--- config.mk ---
export PLATFORM = ihp-sg13g2
export DESIGN_NAME = mac_share_arb
export DESIGN_NICKNAME = d
export VERILOG_FILES = /design/src/rtl/mac_share_arb.sv
export SDC_FILE = /design/constraint.sdc
export NUM_CORES = 1
export LEC_CHECK = 0
export ABC_AREA = 1
export BUFFER_PORTS_ARGS = -buffer_cell sg13g2_buf_4
export CAP_MARGIN = 25
export CORE_MARGIN = 24
export CORE_UTILIZATION = 35
export DETAILED_ROUTE_END_ITERATION = 6
export PLACE_DENSITY = 0.67
export SYNTH_ARGS = -nofsm -noshare
export SYNTH_HDL_FRONTEND = slang
export SYNTH_SLANG_ARGS = --single-unit
--- constraint.sdc ---
create_clock -name C -period 1.3 [get_ports C]
set_clock_uncertainty 0.05 [all_clocks]
set_input_delay 0.065 -clock C [delete_from_list [all_inputs] [get_ports C]]
set_output_delay 0.065 -clock C [all_outputs]
set_load 0.05 [all_outputs]
--- src/rtl/mac_share_arb.sv ---
// Purpose : shares one free-running A*B+C datapath between N requesters, routes results back by tag.
// Latency : handshake in cycle n -> rsp_valid in cycle n+LAT+1 (n+4 by default), issue order kept.
// Backpres: one-hot combinational req_ready, one issue per cycle; responses cannot be stalled.
//
// Ports
//   C, RST                  clock (posedge) and asynchronous active-high reset
//   req_valid/req_ready     per-requester handshake; req_ready is a one-hot grant
//   req_a/req_b/req_c       packed operands, requester i at [i*P +: P]
//   mac_a/mac_b/mac_c       registered operands to the shared datapath
//   mac_data                datapath result, LAT cycles after operands are presented
//   rsp_valid/rsp_id        one-hot result strobe and owning requester index
//   rsp_data                datapath result passthrough, valid while |rsp_valid
//   flush_req/flush_done    stop issuing and drain the tag pipe / drained indication
//   busy                    any request pending or any op in flight
//
// Build option: MAC_ARB_FIXPRIO_EN selects fixed priority (lowest index wins) instead of
// round-robin; the round-robin pointer is then not built.

module mac_share_arb #(
   parameter int P   = 8,
   parameter int N   = 4,
   parameter int LAT = 3,
   localparam int IW = (N > 1) ? $clog2(N) : 1
) (
   input  logic              C,
   input  logic              RST,
   input  logic [N-1:0]      req_valid,
   output logic [N-1:0]      req_ready,
   input  logic [N*P-1:0]    req_a,
   input  logic [N*P-1:0]    req_b,
   input  logic [N*P-1:0]    req_c,
   output logic [P-1:0]      mac_a,
   output logic [P-1:0]      mac_b,
   output logic [P-1:0]      mac_c,
   input  logic [2*P-1:0]    mac_data,
   output logic [N-1:0]      rsp_valid,
   output logic [IW-1:0]     rsp_id,
   output logic [2*P-1:0]    rsp_data,
   input  logic              flush_req,
   output logic              flush_done,
   output logic              busy
);

   localparam logic [1:0] ST_RUN   = 2'd0;
   localparam logic [1:0] ST_DRAIN = 2'd1;
   localparam logic [1:0] ST_DONE  = 2'd2;

   typedef struct packed {
      logic          vld;
      logic [IW-1:0] id;
   } tag_t;

   logic [1:0]    state_q;
   logic          grant_vld;
   logic [IW-1:0] grant_idx;
   logic          can_issue;
   logic          issue;
   logic          tag_any;
   tag_t          tag_q [LAT+1];

   // ------------------------------------------------------------------
   // Arbitration
   // ------------------------------------------------------------------
`ifdef MAC_ARB_FIXPRIO_EN
   // Scan downwards so the lowest valid index is the last (winning) write.
   always_comb begin
      grant_vld = 1'b0;
      grant_idx = '0;
      for (int i = N - 1; i >= 0; i--) begin
         if (req_valid[i]) begin
            grant_vld = 1'b1;
            grant_idx = IW'(i);
         end
      end
   end
`else
   logic [IW-1:0] rr_ptr;

   // First valid requester at or after rr_ptr, wrapping modulo N.
   always_comb begin
      int            j;
      logic [IW-1:0] j_idx;
      j         = 0;
      j_idx     = '0;
      grant_vld = 1'b0;
      grant_idx = '0;
      for (int k = 0; k < N; k++) begin
         j = int'(rr_ptr) + k;
         if (j >= N) begin
            j = j - N;
         end
         j_idx = IW'(j);
         if (!grant_vld && req_valid[j_idx]) begin
            grant_vld = 1'b1;
            grant_idx = j_idx;
         end
      end
   end

   always_ff @(posedge C or posedge RST) begin
      if (RST) begin
         rr_ptr <= '0;
      end else if (issue) begin
         rr_ptr <= (int'(grant_idx) == N - 1) ? '0 : grant_idx + 1'b1;
      end
   end
`endif

   // RST gates the grant so nothing can be accepted while reset is held.
   assign can_issue = (state_q == ST_RUN) && !flush_req && !RST;
   assign issue     = can_issue && grant_vld;

   always_comb begin
      req_ready = '0;
      if (issue) begin
         req_ready[grant_idx] = 1'b1;
      end
   end

   // ------------------------------------------------------------------
   // Operand registers: hold their last value when nothing issues
   // ------------------------------------------------------------------
   always_ff @(posedge C or posedge RST) begin
      if (RST) begin
         mac_a <= '0;
         mac_b <= '0;
         mac_c <= '0;
      end else if (issue) begin
         mac_a <= req_a[int'(grant_idx)*P +: P];
         mac_b <= req_b[int'(grant_idx)*P +: P];
         mac_c <= req_c[int'(grant_idx)*P +: P];
      end
   end

   // ------------------------------------------------------------------
   // Tag pipe: stage 0 lines up with mac_*, stage LAT with mac_data.
   // Clearing it on reset is what keeps stale datapath contents from
   // ever being reported as a response.
   // ------------------------------------------------------------------
   always_ff @(posedge C or posedge RST) begin
      if (RST) begin
         for (int i = 0; i <= LAT; i++) begin
            tag_q[i] <= '0;
         end
      end else begin
         tag_q[0].vld <= issue;
         tag_q[0].id  <= issue ? grant_idx : '0;
         for (int i = 1; i <= LAT; i++) begin
            tag_q[i] <= tag_q[i-1];
         end
      end
   end

   always_comb begin
      tag_any = 1'b0;
      for (int i = 0; i <= LAT; i++) begin
         tag_any = tag_any | tag_q[i].vld;
      end
   end

   // ------------------------------------------------------------------
   // Flush FSM
   // ------------------------------------------------------------------
   always_ff @(posedge C or posedge RST) begin
      if (RST) begin
         state_q <= ST_RUN;
      end else begin
         case (state_q)
            ST_RUN:   if (flush_req) state_q <= ST_DRAIN;
            ST_DRAIN: if (!tag_any)  state_q <= ST_DONE;
            ST_DONE:  if (!flush_req) state_q <= ST_RUN;
            default:  state_q <= ST_RUN;
         endcase
      end
   end

   // ------------------------------------------------------------------
   // Response decode
   // ------------------------------------------------------------------
   always_comb begin
      rsp_valid = '0;
      rsp_id    = '0;
      if (tag_q[LAT].vld) begin
         rsp_valid[tag_q[LAT].id] = 1'b1;
         rsp_id                   = tag_q[LAT].id;
      end
   end

   assign rsp_data   = mac_data;
   assign flush_done = (state_q == ST_DONE);
   assign busy       = (|req_valid) | tag_any;

endmodule
### After elaboration in Yosys (flattened, before gate mapping)

Index checks and enable logic that the tools add are counted.

| cells by class | value |
|---|---|
| add/subtract/negate cells | 8 |
| multiplexer cells | 33 |
| bitwise logic cells | 4 |
| equality and inequality tests | 6 |
| reduce and logical (&&, ||, !) cells | 16 |
| order comparisons | 12 |
| shift-type cells | 3 |

Operator list:

| kind | number |
|---|---|
| $shiftx 32x6->8 | 3 |
| $mux 2 | 14 |
| $lt 2x3->1 const B | 6 |
| $mux 1 | 10 |
| $ge 3x3->1 const B | 3 |
| $bmux 1 s2 | 4 |
| $logic_and 1x1->1 | 8 |
| $mux 4 | 2 |
| $sub 2x1->2 const B | 4 |
| $add 2x2->3 const B | 2 |
| $ne 2x2->1 const B | 3 |
| $pmux 2 s3 | 1 |
| $logic_not 1->1 | 5 |
| $demux 1 s2 | 2 |
| $eq 2x1->1 const B | 2 |
| $ge 2x1->1 const B | 2 |
| $or 1x1->1 | 4 |
| $reduce_or 4->1 | 1 |
| $add 2x1->3 const B | 1 |
| $ge 2x3->1 const B | 1 |
| $reduce_and 3->1 | 1 |
| $add 2x1->2 const B | 1 |
| $eq 2x2->1 const B | 1 |
| $logic_not 2->1 | 1 |

| word-level totals | value |
|---|---|
| output and inout port bits | 52 |
| input bits | 119 |
| flip-flop bits (word level) | 40 |

### Longest topological paths before layout

Gate-level depths: netlist of run 1.

| depth | value |
|---|---|
| depth in word-level cells | 19 |
| gate-level depth with buffers | 16 |
| mapped depth without buffers | 14 |

### Worst setup path after synthesis of run 1

Ideal clock, no wire load.

| timing | value |
|---|---|
| kind | register -> output |
| start point | reg rr_ptr[0] |
| end point | out req_ready[2] |
| required time | 1,185 ps |
| stages on the path, launching flop included | 13 |
| slack | -204 ps |
| data arrival time | 1,389 ps |
| path through | dfrbpq_1 buf_8 nand2_2 nand2_2 inv_1 nand2_1 nor2_1 nor4_2 inv_2 buf_2 nor2_2 inv_1 nor2_1 |

| between the ends | value |
|---|---|
| word-level cells in the longest chain between the ends | 19 |
| elaborated cells between the ends (all ways) | 44 |

Ends and longest elaborated chain:

| element | RTL line | RTL |
|---|---|---|
| from (decl) | 77 | `logic [IW-1:0] rr_ptr;` |
| from (signal assigned) | 104 | `rr_ptr <= (int'(grant_idx) == N - 1) ? '0 : grant_idx + 1'b1;` |
| parallel branches: the longest is 18 deep, another holds $add 2x1->3 | -- |  |
| $mux 4 * | 115 | `if (issue) begin` |
| to (decl) | 28 | `output logic [N-1:0] req_ready,` |

Mark *: on every way between the ends. The select of a mux whose other input is x is not followed.

### Final worst setup path of run 1

Ends and elaborated chain as after synthesis.

==> results_dict.tcl, run 1 <==
set metrics [dict create \
    status "finished, violations left" \
    violations "setup timing" \
    wl_per_cell_um 26.50 \
    postSynthCellCount 384 \
    hpwl_um 12750 \
    fin_ws_ns -0.4556 \
    whs_path_depth 4 \
    crit_fanout 5 \
    slew_viol_final 0 \
    post-route-util_pct 63.13 \
    dr_wl_metal3_um 6671 \
    regArea_mm2 0.001961 \
    final_antenna_net_count 0 \
    gp_routability_congestion 0.5693 \
    wirelength_um 16460 \
    vias 3338 \
    first_global_vias 3387 \
    timing.fmax_ghz 0.5696 \
    syn-num-nets 503 \
    grt_antenna_before_repair 0 \
    syn_area_per_cell_um2 12.79 \
    relSlewSlack_pct 85.73 \
    worstMarginPinSlew_ns 0.3578 \
    numCtsBuffers 9 \
    arrival_ns 1.64 \
    clock_sinks 40 \
    overflow 0 \
    synth_area_mm2 0.004910 \
    path_cells "buf_8 -> xnor2_1 -> nor2_2 -> nor2_2 -> nand3_1 -> buf_1 -> nor2b_2 -> buf_8 -> buf_8 -> nor2_2 -> inv_2 -> nor2_2 -> buf_8" \
    cp.required_ns 1.19 \
    drtIter0Drc 203 \
    first_pass_iters 4 \
    start_util_pct 36.67 \
    cts.clk_slew.worst_paths_ns 0.04 \
    ys_seq_elements 40 \
    ys.flop_type "dfrbpq_1" \
    die-area_mm2 0.02770 \
    ff2ff_path_depth 19 \
    crit_buf_inv 6 \
    cp-start-kind "register" \
    routed-wl-metal4_um 682 \
    cts_tree "built" \
    fanout_violations 0 \
    htreeDepth 3 \
    cp_slowest_cell "dfrbpq_2" \
    synth.yosys.seq_area_share_pct 39.91 \
    nWellTaps 0 \
    timing.final.crit_share_pct 135.0 \
    synthToLayoutAreaGrowth_pct 72.17 \
    grt_pass1_wl_um 23540 \
    rsz0062_at_grt "yes" \
    drc 0 \
    setup-violations-final 33 \
    yosys_warnings 1 \
    drive_gt1_share_pct 46.54 \
    worstSetupPathType "register to output port" \
    dpl_cell_area_mm2 0.007395 \
    p_leak_nw 394.2 \
    grt_use_total_pct 7.541 \
    die_y_um 166.4 \
    ir_drop_mv 14.94 \
    fin_area_mm2 0.008453 \
    crit_cells 13 \
    clkLatencyLatePin_ns 0.23 \
    cts-root-buf "buf_4" \
    ctsLongestPathBuffers 2 \
    crit_family "simple AND/OR/NAND/NOR gates" \
    io-pin-count 171 \
    synth_cell_types 24 \
    power_density_mw_per_mm2 1206 \
    cap_violations 0 \
    port_buffers 138 \
    wl_metal2_um 9093 \
    multiInputGateArea_mm2 0.002709 \
    hold_viol 0 \
    fillers 674 \
    fin_crit_ns 1.756 \
    max_stage_delay_ns 0.23 \
    whs_ns 0.05975 \
    avgViaCountPerCell 5.375 \
    die_w_um 166.4 \
    nets 735 \
    endpoint_kind "output port" \
    diodes 0 \
    rows 30 \
    core_area_mm2 0.01339 \
    hold_class "input port to register" \
    grt_max_degree 9 \
]
[cells in the mapped netlist (3+ instances only)]
master	instances	area [µm²]
nand2_1	76	551.6
nand2b_1	7	63.50
a21oi_2	6	87.09
a21oi_1	17	154.2
buf_1	22	159.7
nor2_1	54	391.9
dfrbpq_1	40	1960
buf_2	8	72.58
inv_1	17	92.53
nor2_2	7	76.20
nand3_1	70	635.0
nand2_2	3	32.66
nor2b_1	31	281.2
buf_4	3	43.55
nor3_1	8	72.58
o21ai_1	3	27.22
buf_8	5	117.9
[kinds of logic (layout without fill, tap and decap cells)]
logic type,count (synthesis),after routing,share of synthesized area [%]
buf+inv,57,294,10.27
xor+xnor,2,2,0.5913
compound gates,26,26,5.469
flops,40,40,39.91
simple gates,259,259,43.75
[flip-flops by register name (all words and copies together) (netlist names)]
signal / cells
mac_c: 8
tag_q: 12
rr_ptr: 2
state_q: 2
mac_b: 8
mac_a: 8
[cell type report]
class / instances / share of cell area, %
repair buffers: 259 / 40.95
multi-input cells: 287 / 32.05
flip-flops and latches: 40 / 23.20
clock buffers: 16 / 2.146
inverters: 19 / 1.653
[what timing repair did]
action                                  4_1_cts  5_1_grt
endpoints found under the setup margin       32       34
resized for setup                            63       43
setup buffers                                31       22
hold endpoints to repair                      2        0
pin swaps                                    19       21
hold buffers                                  1        0
[worst register-to-register path, delay by kind of cell, from the launching register on]
kind	cells	stage delay, ns
AND/OR/NAND/NOR	12	0.78
buffers and inverters	7	0.59
flip-flops	1	0.22
[power by group]
part,switching (mW),internal (mW)
Clock,0.299,0.314
Sequential,0.190,2.35
Combinational,3.60,3.44
[final timing paths]
kind                                start      endpoint  slack [ns]
min in group asynchronous             RST     rr_ptr[0]        0.17
worst max-delay path            rr_ptr[0]  req_ready[2]       -0.46
max in group asynchronous             RST      mac_c[4]        0.73
worst max register to register  rr_ptr[0]      mac_b[7]       -0.45
worst min-delay path            req_b[29]      mac_b[5]        0.06
worst min register to register   tag_q[6]      tag_q[3]        0.15
[cells in the final DEF (no fill, tap or decap)]
master / instances
buf_4: 151
buf_1: 72
nand3_1: 70
nor2_1: 44
nand2_1: 40
nand2_2: 39
dfrbpq_1: 39
nor2b_1: 28
buf_8: 26
buf_2: 23
nor2_2: 17
a21oi_2: 15
inv_1: 13
a21oi_1: 8
nand2b_1: 7
nor3_2: 5
inv_2: 3
o21ai_1: 3
nor2b_2: 3
nor3_1: 3
inv_8: 2
buf_16: 2
nor4_2: 1
xnor2_1: 1
xor2_1: 1
nand4_1: 1
inv_4: 1
nor4_1: 1
dlygate4sd3_1: 1
dfrbpq_2: 1
[per-stage QoR]
stage          setup TNS [ns]  worst slack, ns  cells  total power, mW
6_report               -12.27          -0.4556    621            10.19
3_5_place_dp           -6.726          -0.2637    560            7.889
2_1_floorplan         -0.3739         -0.02810    384            5.964
5_1_grt                -15.88          -0.5808    621            10.81
3_3_place_gp           -5.749          -0.2203    560            7.820
4_1_cts                -8.700          -0.3558    605            9.876
[per-layer routing]
| metal | share of wire [%] | up-vias | global-route usage, % |
|---|---|---|---|
| Metal1 | - | 1725 | - |
| Metal2 | 55 | 1475 | 19.40 |
| Metal3 | 41 | 134 | 11.39 |
| Metal4 | 4.1 | 4 | 0.3191 |
| Metal5 | 0.055 | - | 0 |
(Power assumes the default switching activity.)
==> run 2, diff against run 1 <==
==> constraint.sdc (replaced) <==
create_clock -name C -period 1.52 [get_ports C]
set_clock_uncertainty 0.05 [all_clocks]
set_input_delay 0.076 -clock C [delete_from_list [all_inputs] [get_ports C]]
set_output_delay 0.076 -clock C [all_outputs]
set_load 0.05 [all_outputs]
==> results_dict.tcl, run 2 (synthesized netlist as in run 1, its figures left out) <==
set metrics [dict create \
    cts-root-buf "buf_4" \
    grt_antenna_before_repair 0 \
    drc 0 \
    synthToLayoutAreaGrowth_pct 62.53 \
    port_buffers 138 \
    status "finished, violations left" \
    hold_viol 0 \
    slew_viol_final 0 \
    drive_gt1_share_pct 45.23 \
    crit_buf_inv 6 \
    grt_use_total_pct 7.384 \
    maxUsedRoutingLayer "Metal4" \
    htreeDepth 3 \
    cap_violations 0 \
    hpwl_um 12890 \
    relSlewSlack_pct 88.89 \
    worstSetupPathType "register to register" \
    violations "setup timing" \
    crit_fanout 8 \
    max_stage_delay_ns 0.21 \
    cp-start-kind "register" \
    crit_top_cell "buf_8" \
    grt_max_degree 9 \
    seq_power_share_pct 26.6 \
    fin_ws_ns -0.1075 \
    path_cells "buf_8 -> inv_8 -> nand2_2 -> nand2_2 -> buf_2 -> nor2_2 -> nand4_1 -> buf_1 -> nand3_1 -> nor2_2 -> buf_8 -> buf_8 -> nand2_1 -> nand3_1 -> nor2b_1 -> nor2_1" \
    grt_pass1_wl_um 22980 \
    ctsLongestPathBuffers 2 \
    largest_reg_flops 12 \
    wl_per_cell_um 27.29 \
    die_w_um 166.4 \
    p_int_mw 4.862 \
    wirelength_um 15750 \
    dr_wl_metal3_um 6677 \
    routed-wl-metal4_um 532 \
    die-area_mm2 0.02770 \
    vias 3142 \
    whs_ns 0.07050 \
    cp.required_ns 1.58 \
    fanout_violations 0 \
    power.share.clock_pct 5.5 \
    dp_slack_ns -0.1267 \
    regMostFlops "tag_q" \
    core_area_mm2 0.01339 \
    setup-violations-final 29 \
    ir_drop_mv 8.630 \
    arrival_ns 1.69 \
    post-route-util_pct 59.59 \
    hold_class "input port to register" \
    cts_tree "built" \
    fillers 708 \
    switchingPower_mw 3.269 \
    swShare_pct 40.21 \
    rsz0062_at_grt "yes" \
    die_y_um 166.4 \
    diodes 0 \
    timing.final.crit_share_pct 107.1 \
    clkLatencyLatePin_ns 0.22 \
    first_pass_iters 4 \
    overflow 0 \
    timing.fmax_ghz 0.6144 \
    power_density_mw_per_mm2 1019 \
    fin_crit_ns 1.628 \
    wl_metal2_um 8540 \
    cp_slowest_cell "dfrbpq_2" \
    io-pin-count 171 \
    final_antenna_net_count 0 \
    fin_area_mm2 0.007980 \
    worstMarginPinSlew_ns 0.2786 \
    crit_family "simple AND/OR/NAND/NOR gates" \
    nWellTaps 0 \
    first_global_vias 3288 \
    layout_common_cells "buf_4, nand3_1, nand2_1, nor2_1, buf_1" \
    gp_routability_congestion 0.5776 \
    p_comb_share_pct 67.9 \
    cts.clk_slew.worst_paths_ns 0.04 \
    avgViaCountPerCell 5.445 \
    numCtsBuffers 9 \
    dpl_cell_area_mm2 0.007105 \
    clock_sinks 40 \
    rows 30 \
    drtIter0Drc 139 \
    start_util_pct 36.67 \
    p_leak_nw 415.1 \
    nets 698 \
    final_common_cell "buf_4" \
    endpoint_kind "register" \
]
[run 2: cell count changes in the layout (fill, tap and decap cells not counted), moves of 2 or more]
cell | before | now
buf_1 | 72 | 40
nand2_1 | 40 | 49
nand2_2 | 39 | 30
a21oi_1 | 8 | 15
a21oi_2 | 15 | 8
buf_2 | 23 | 16
buf_4 | 151 | 147
nor2_1 | 44 | 46
nor2_2 | 17 | 15
nor3_1 | 3 | 1
nor3_2 | 5 | 7
[run 2: layout make-up]
class	instances	area [µm²]	share of cell area (%)
timing repair buffer	222	3114	39.02
multi-input combinational	287	2645	33.15
sequential	40	1963	24.60
clock buffer	9	130.6	1.637
inverter	19	127.0	1.592
[run 2: layer usage]
metal | vias up | track usage (%)
Metal1 | 1640 | -
Metal2 | 1423 | 18.69
Metal3 | 79 | 11.36
Metal4 | 0 | 0.3510
Metal5 | - | 0
[run 2: power by group through the flow]
stage	combinational [mW]	sequential [mW]	clock (mW)
2_1_floorplan	2.36	2.65	0
3_3_place_gp	4.25	2.17	0
3_5_place_dp	4.28	2.17	0
4_1_cts	4.85	2.17	0.465
5_1_grt	5.94	2.21	0.505
6_report	5.52	2.17	0.448
[run 2: final timing paths]
check,slack [ns],start,depth (start not counted),end
setup / recovery,-0.11,rr_ptr[0],16,mac_c[6]
hold / removal,0.07,req_c[26],5,mac_c[2]
setup reg to reg,-0.11,rr_ptr[0],16,mac_c[6]
hold reg to reg,0.15,tag_q[3],0,tag_q[0]
max in group asynchronous,0.98,RST,3,state_q[0]
min in group asynchronous,0.12,RST,2,mac_b[3]
[run 2: tightest hold or removal path: cells and delay by family]
kind          cells  cell delay, ns
simple gates      4            0.17
buf+inv           1            0.06
[run 2: metrics by stage]
step / total power, mW / instances / TNS (ns)
3_3_place_gp: 6.411 / 540 / -1.115
4_1_cts: 7.479 / 570 / -0.7965
6_report: 8.132 / 577 / -1.987
2_1_floorplan: 5.007 / 384 / 0
5_1_grt: 8.657 / 577 / -6.121
3_5_place_dp: 6.450 / 540 / -2.444
[run 2: what timing repair did]
item,CTS,global route
setup buffers,21,9
hold buffers,1,0
endpoints found under the setup margin,28,31
pin swaps,8,17
resized for setup,50,53
hold endpoints to repair,2,0
==> run 3, diff against run 2 <==
--- a/config.mk
+++ b/config.mk
@@ -6,7 +6,7 @@
 export NUM_CORES = 1
 export LEC_CHECK = 0
 export ABC_AREA = 1
-export BUFFER_PORTS_ARGS = -buffer_cell sg13g2_buf_4
+export BUFFER_PORTS_ARGS = -buffer_cell sg13g2_buf_2
 export CAP_MARGIN = 25
 export CORE_MARGIN = 24
 export CORE_UTILIZATION = 35
==> results_dict.tcl, run 3 (synthesized netlist as in run 1, its figures left out) <==
set metrics [dict create \
    gp_routability_congestion 0.5996 \
    grt_max_degree 9 \
    clock_sinks 40 \
    worstSetupPathType "register to output port" \
    die_y_um 166.4 \
    ir_drop_mv 16.88 \
    htreeDepth 3 \
    slew_viol_final 0 \
    cp.required_ns 1.39 \
    hold_class "input port to register" \
    nWellTaps 0 \
    final_antenna_net_count 0 \
    synthToLayoutAreaGrowth_pct 48.85 \
    hold_viol 0 \
    core_area_mm2 0.01339 \
    diodes 0 \
    die_w_um 166.4 \
    wl_metal2_um 8680 \
    cts-root-buf "buf_4" \
    rsz0062_at_grt "yes" \
    setup-violations-final 29 \
    fin_crit_ns 1.657 \
    crit_fanout 8 \
    first_global_vias 3215 \
    largest_reg_flops 12 \
    cp-start-kind "register" \
    violations "setup timing" \
    timing.final.crit_share_pct 109.0 \
    cts.clk_slew.worst_paths_ns 0.04 \
    p_leak_nw 431.3 \
    worstMarginPinSlew_ns 0.2992 \
    grt_use_total_pct 7.321 \
    dpl_cell_area_mm2 0.006461 \
    cap_violations 0 \
    relSlewSlack_pct 88.07 \
    fin_ws_ns -0.1366 \
    drtIter0Drc 167 \
    nets 718 \
    arrival_ns 1.53 \
    grt_antenna_before_repair 0 \
    wirelength_um 15450 \
    timing.fmax_ghz 0.6036 \
    path_cells "inv_4 -> buf_1 -> nand2_1 -> nand2_1 -> nand2_1 -> nand2_2 -> nor2_2 -> nor2_2 -> inv_1 -> nand2_2 -> buf_8 -> nor2_2 -> buf_2 -> inv_4 -> nor2_2 -> buf_8" \
    fanout_violations 0 \
    dr_wl_metal3_um 6371 \
    vias 3179 \
    drc 0 \
    numCtsBuffers 9 \
    avgViaCountPerCell 5.325 \
    wl_per_cell_um 25.87 \
    routed-wl-metal4_um 395 \
    hpwl_um 12740 \
    cp_slowest_cell "dfrbpq_2" \
    ctsLongestPathBuffers 2 \
    cts_tree "built" \
    fin_area_mm2 0.007308 \
    crit_top_cell "nor2_2" \
    io-pin-count 171 \
    whs_ns 0.07724 \
    drive_gt1_share_pct 42.71 \
    endpoint_kind "output port" \
    regMostFlops "tag_q" \
    die-area_mm2 0.02770 \
    fillers 787 \
    power_density_mw_per_mm2 1093 \
    rows 30 \
    layout_common_cells "buf_2, nand3_1, nand2_1, buf_1, nor2_1" \
    final_common_cell "buf_2" \
    status "finished, violations left" \
    first_pass_iters 4 \
    overflow 0 \
    max_stage_delay_ns 0.25 \
    port_buffers 138 \
    clkLatencyLatePin_ns 0.22 \
    grt_pass1_wl_um 23000 \
    start_util_pct 36.67 \
]
-- run 3: timing repair --
item	4_1_cts	5_1_grt
cloned	0	0
hold buffers	1	0
hold endpoints to repair	1	0
gates resized for setup	63	20
setup endpoints to repair	28	33
setup buffers	34	5
pin swaps	19	7
-- run 3: path summary, 6_finish.rpt --
path	start	end	slack [ns]	cells after the start
setup / recovery	rr_ptr[0]	req_ready[1]	-0.14	16
hold / removal	req_a[14]	mac_a[6]	0.08	5
setup reg to reg	rr_ptr[0]	mac_c[2]	-0.10	14
hold reg to reg	tag_q[3]	tag_q[0]	0.15	0
max in group asynchronous	RST	mac_b[7]	0.94	3
min in group asynchronous	RST	rr_ptr[1]	0.17	2
-- run 3: power breakdown --
part           switching, mW  internal, mW
sequential             0.155          2.01
combinational           2.88          2.51
clock                  0.222         0.217
-- run 3: critical path: cells and delay by family (launching register included) --
kind | cells | cell delay (ns)
and+or+nand+nor | 9 | 0.57
buffers and inverters | 7 | 0.50
DFF | 1 | 0.25
-- run 3: metrics by stage --
| stage | utilization, % | power, mW | worst slack, ns | cells | setup TNS [ns] |
|---|---|---|---|---|---|
| 2_1_floorplan | - | 5.007 | 0.004538 | 384 | 0 |
| 3_3_place_gp | 48.25 | 6.489 | -0.08087 | 550 | -1.571 |
| 3_5_place_dp | 48.25 | 6.564 | -0.1812 | 550 | -3.399 |
| 4_1_cts | 53.71 | 7.799 | -0.07368 | 594 | -0.7904 |
| 5_1_grt | 54.58 | 8.546 | -0.2728 | 597 | -6.566 |
| 6_report | 54.58 | 7.991 | -0.1366 | 597 | -2.273 |
-- run 3: per-layer routing --
layer	share of wire (%)	up-vias	global-route usage, %
Metal1	-	1678	-
Metal2	56	1420	19.39
Metal3	41	81	10.73
Metal4	2.6	0	0.1755
Metal5	0	-	0
-- run 3: area by class of cell --
class                           count  area (µm²)  share of cell area (%)
Sequential cell                    40        1961                   26.84
Inverter                           19       119.8                   1.639
Timing Repair Buffer              242        2468                   33.76
Clock buffer                        9       130.6                   1.787
Multi-Input combinational cell    287        2629                   35.97
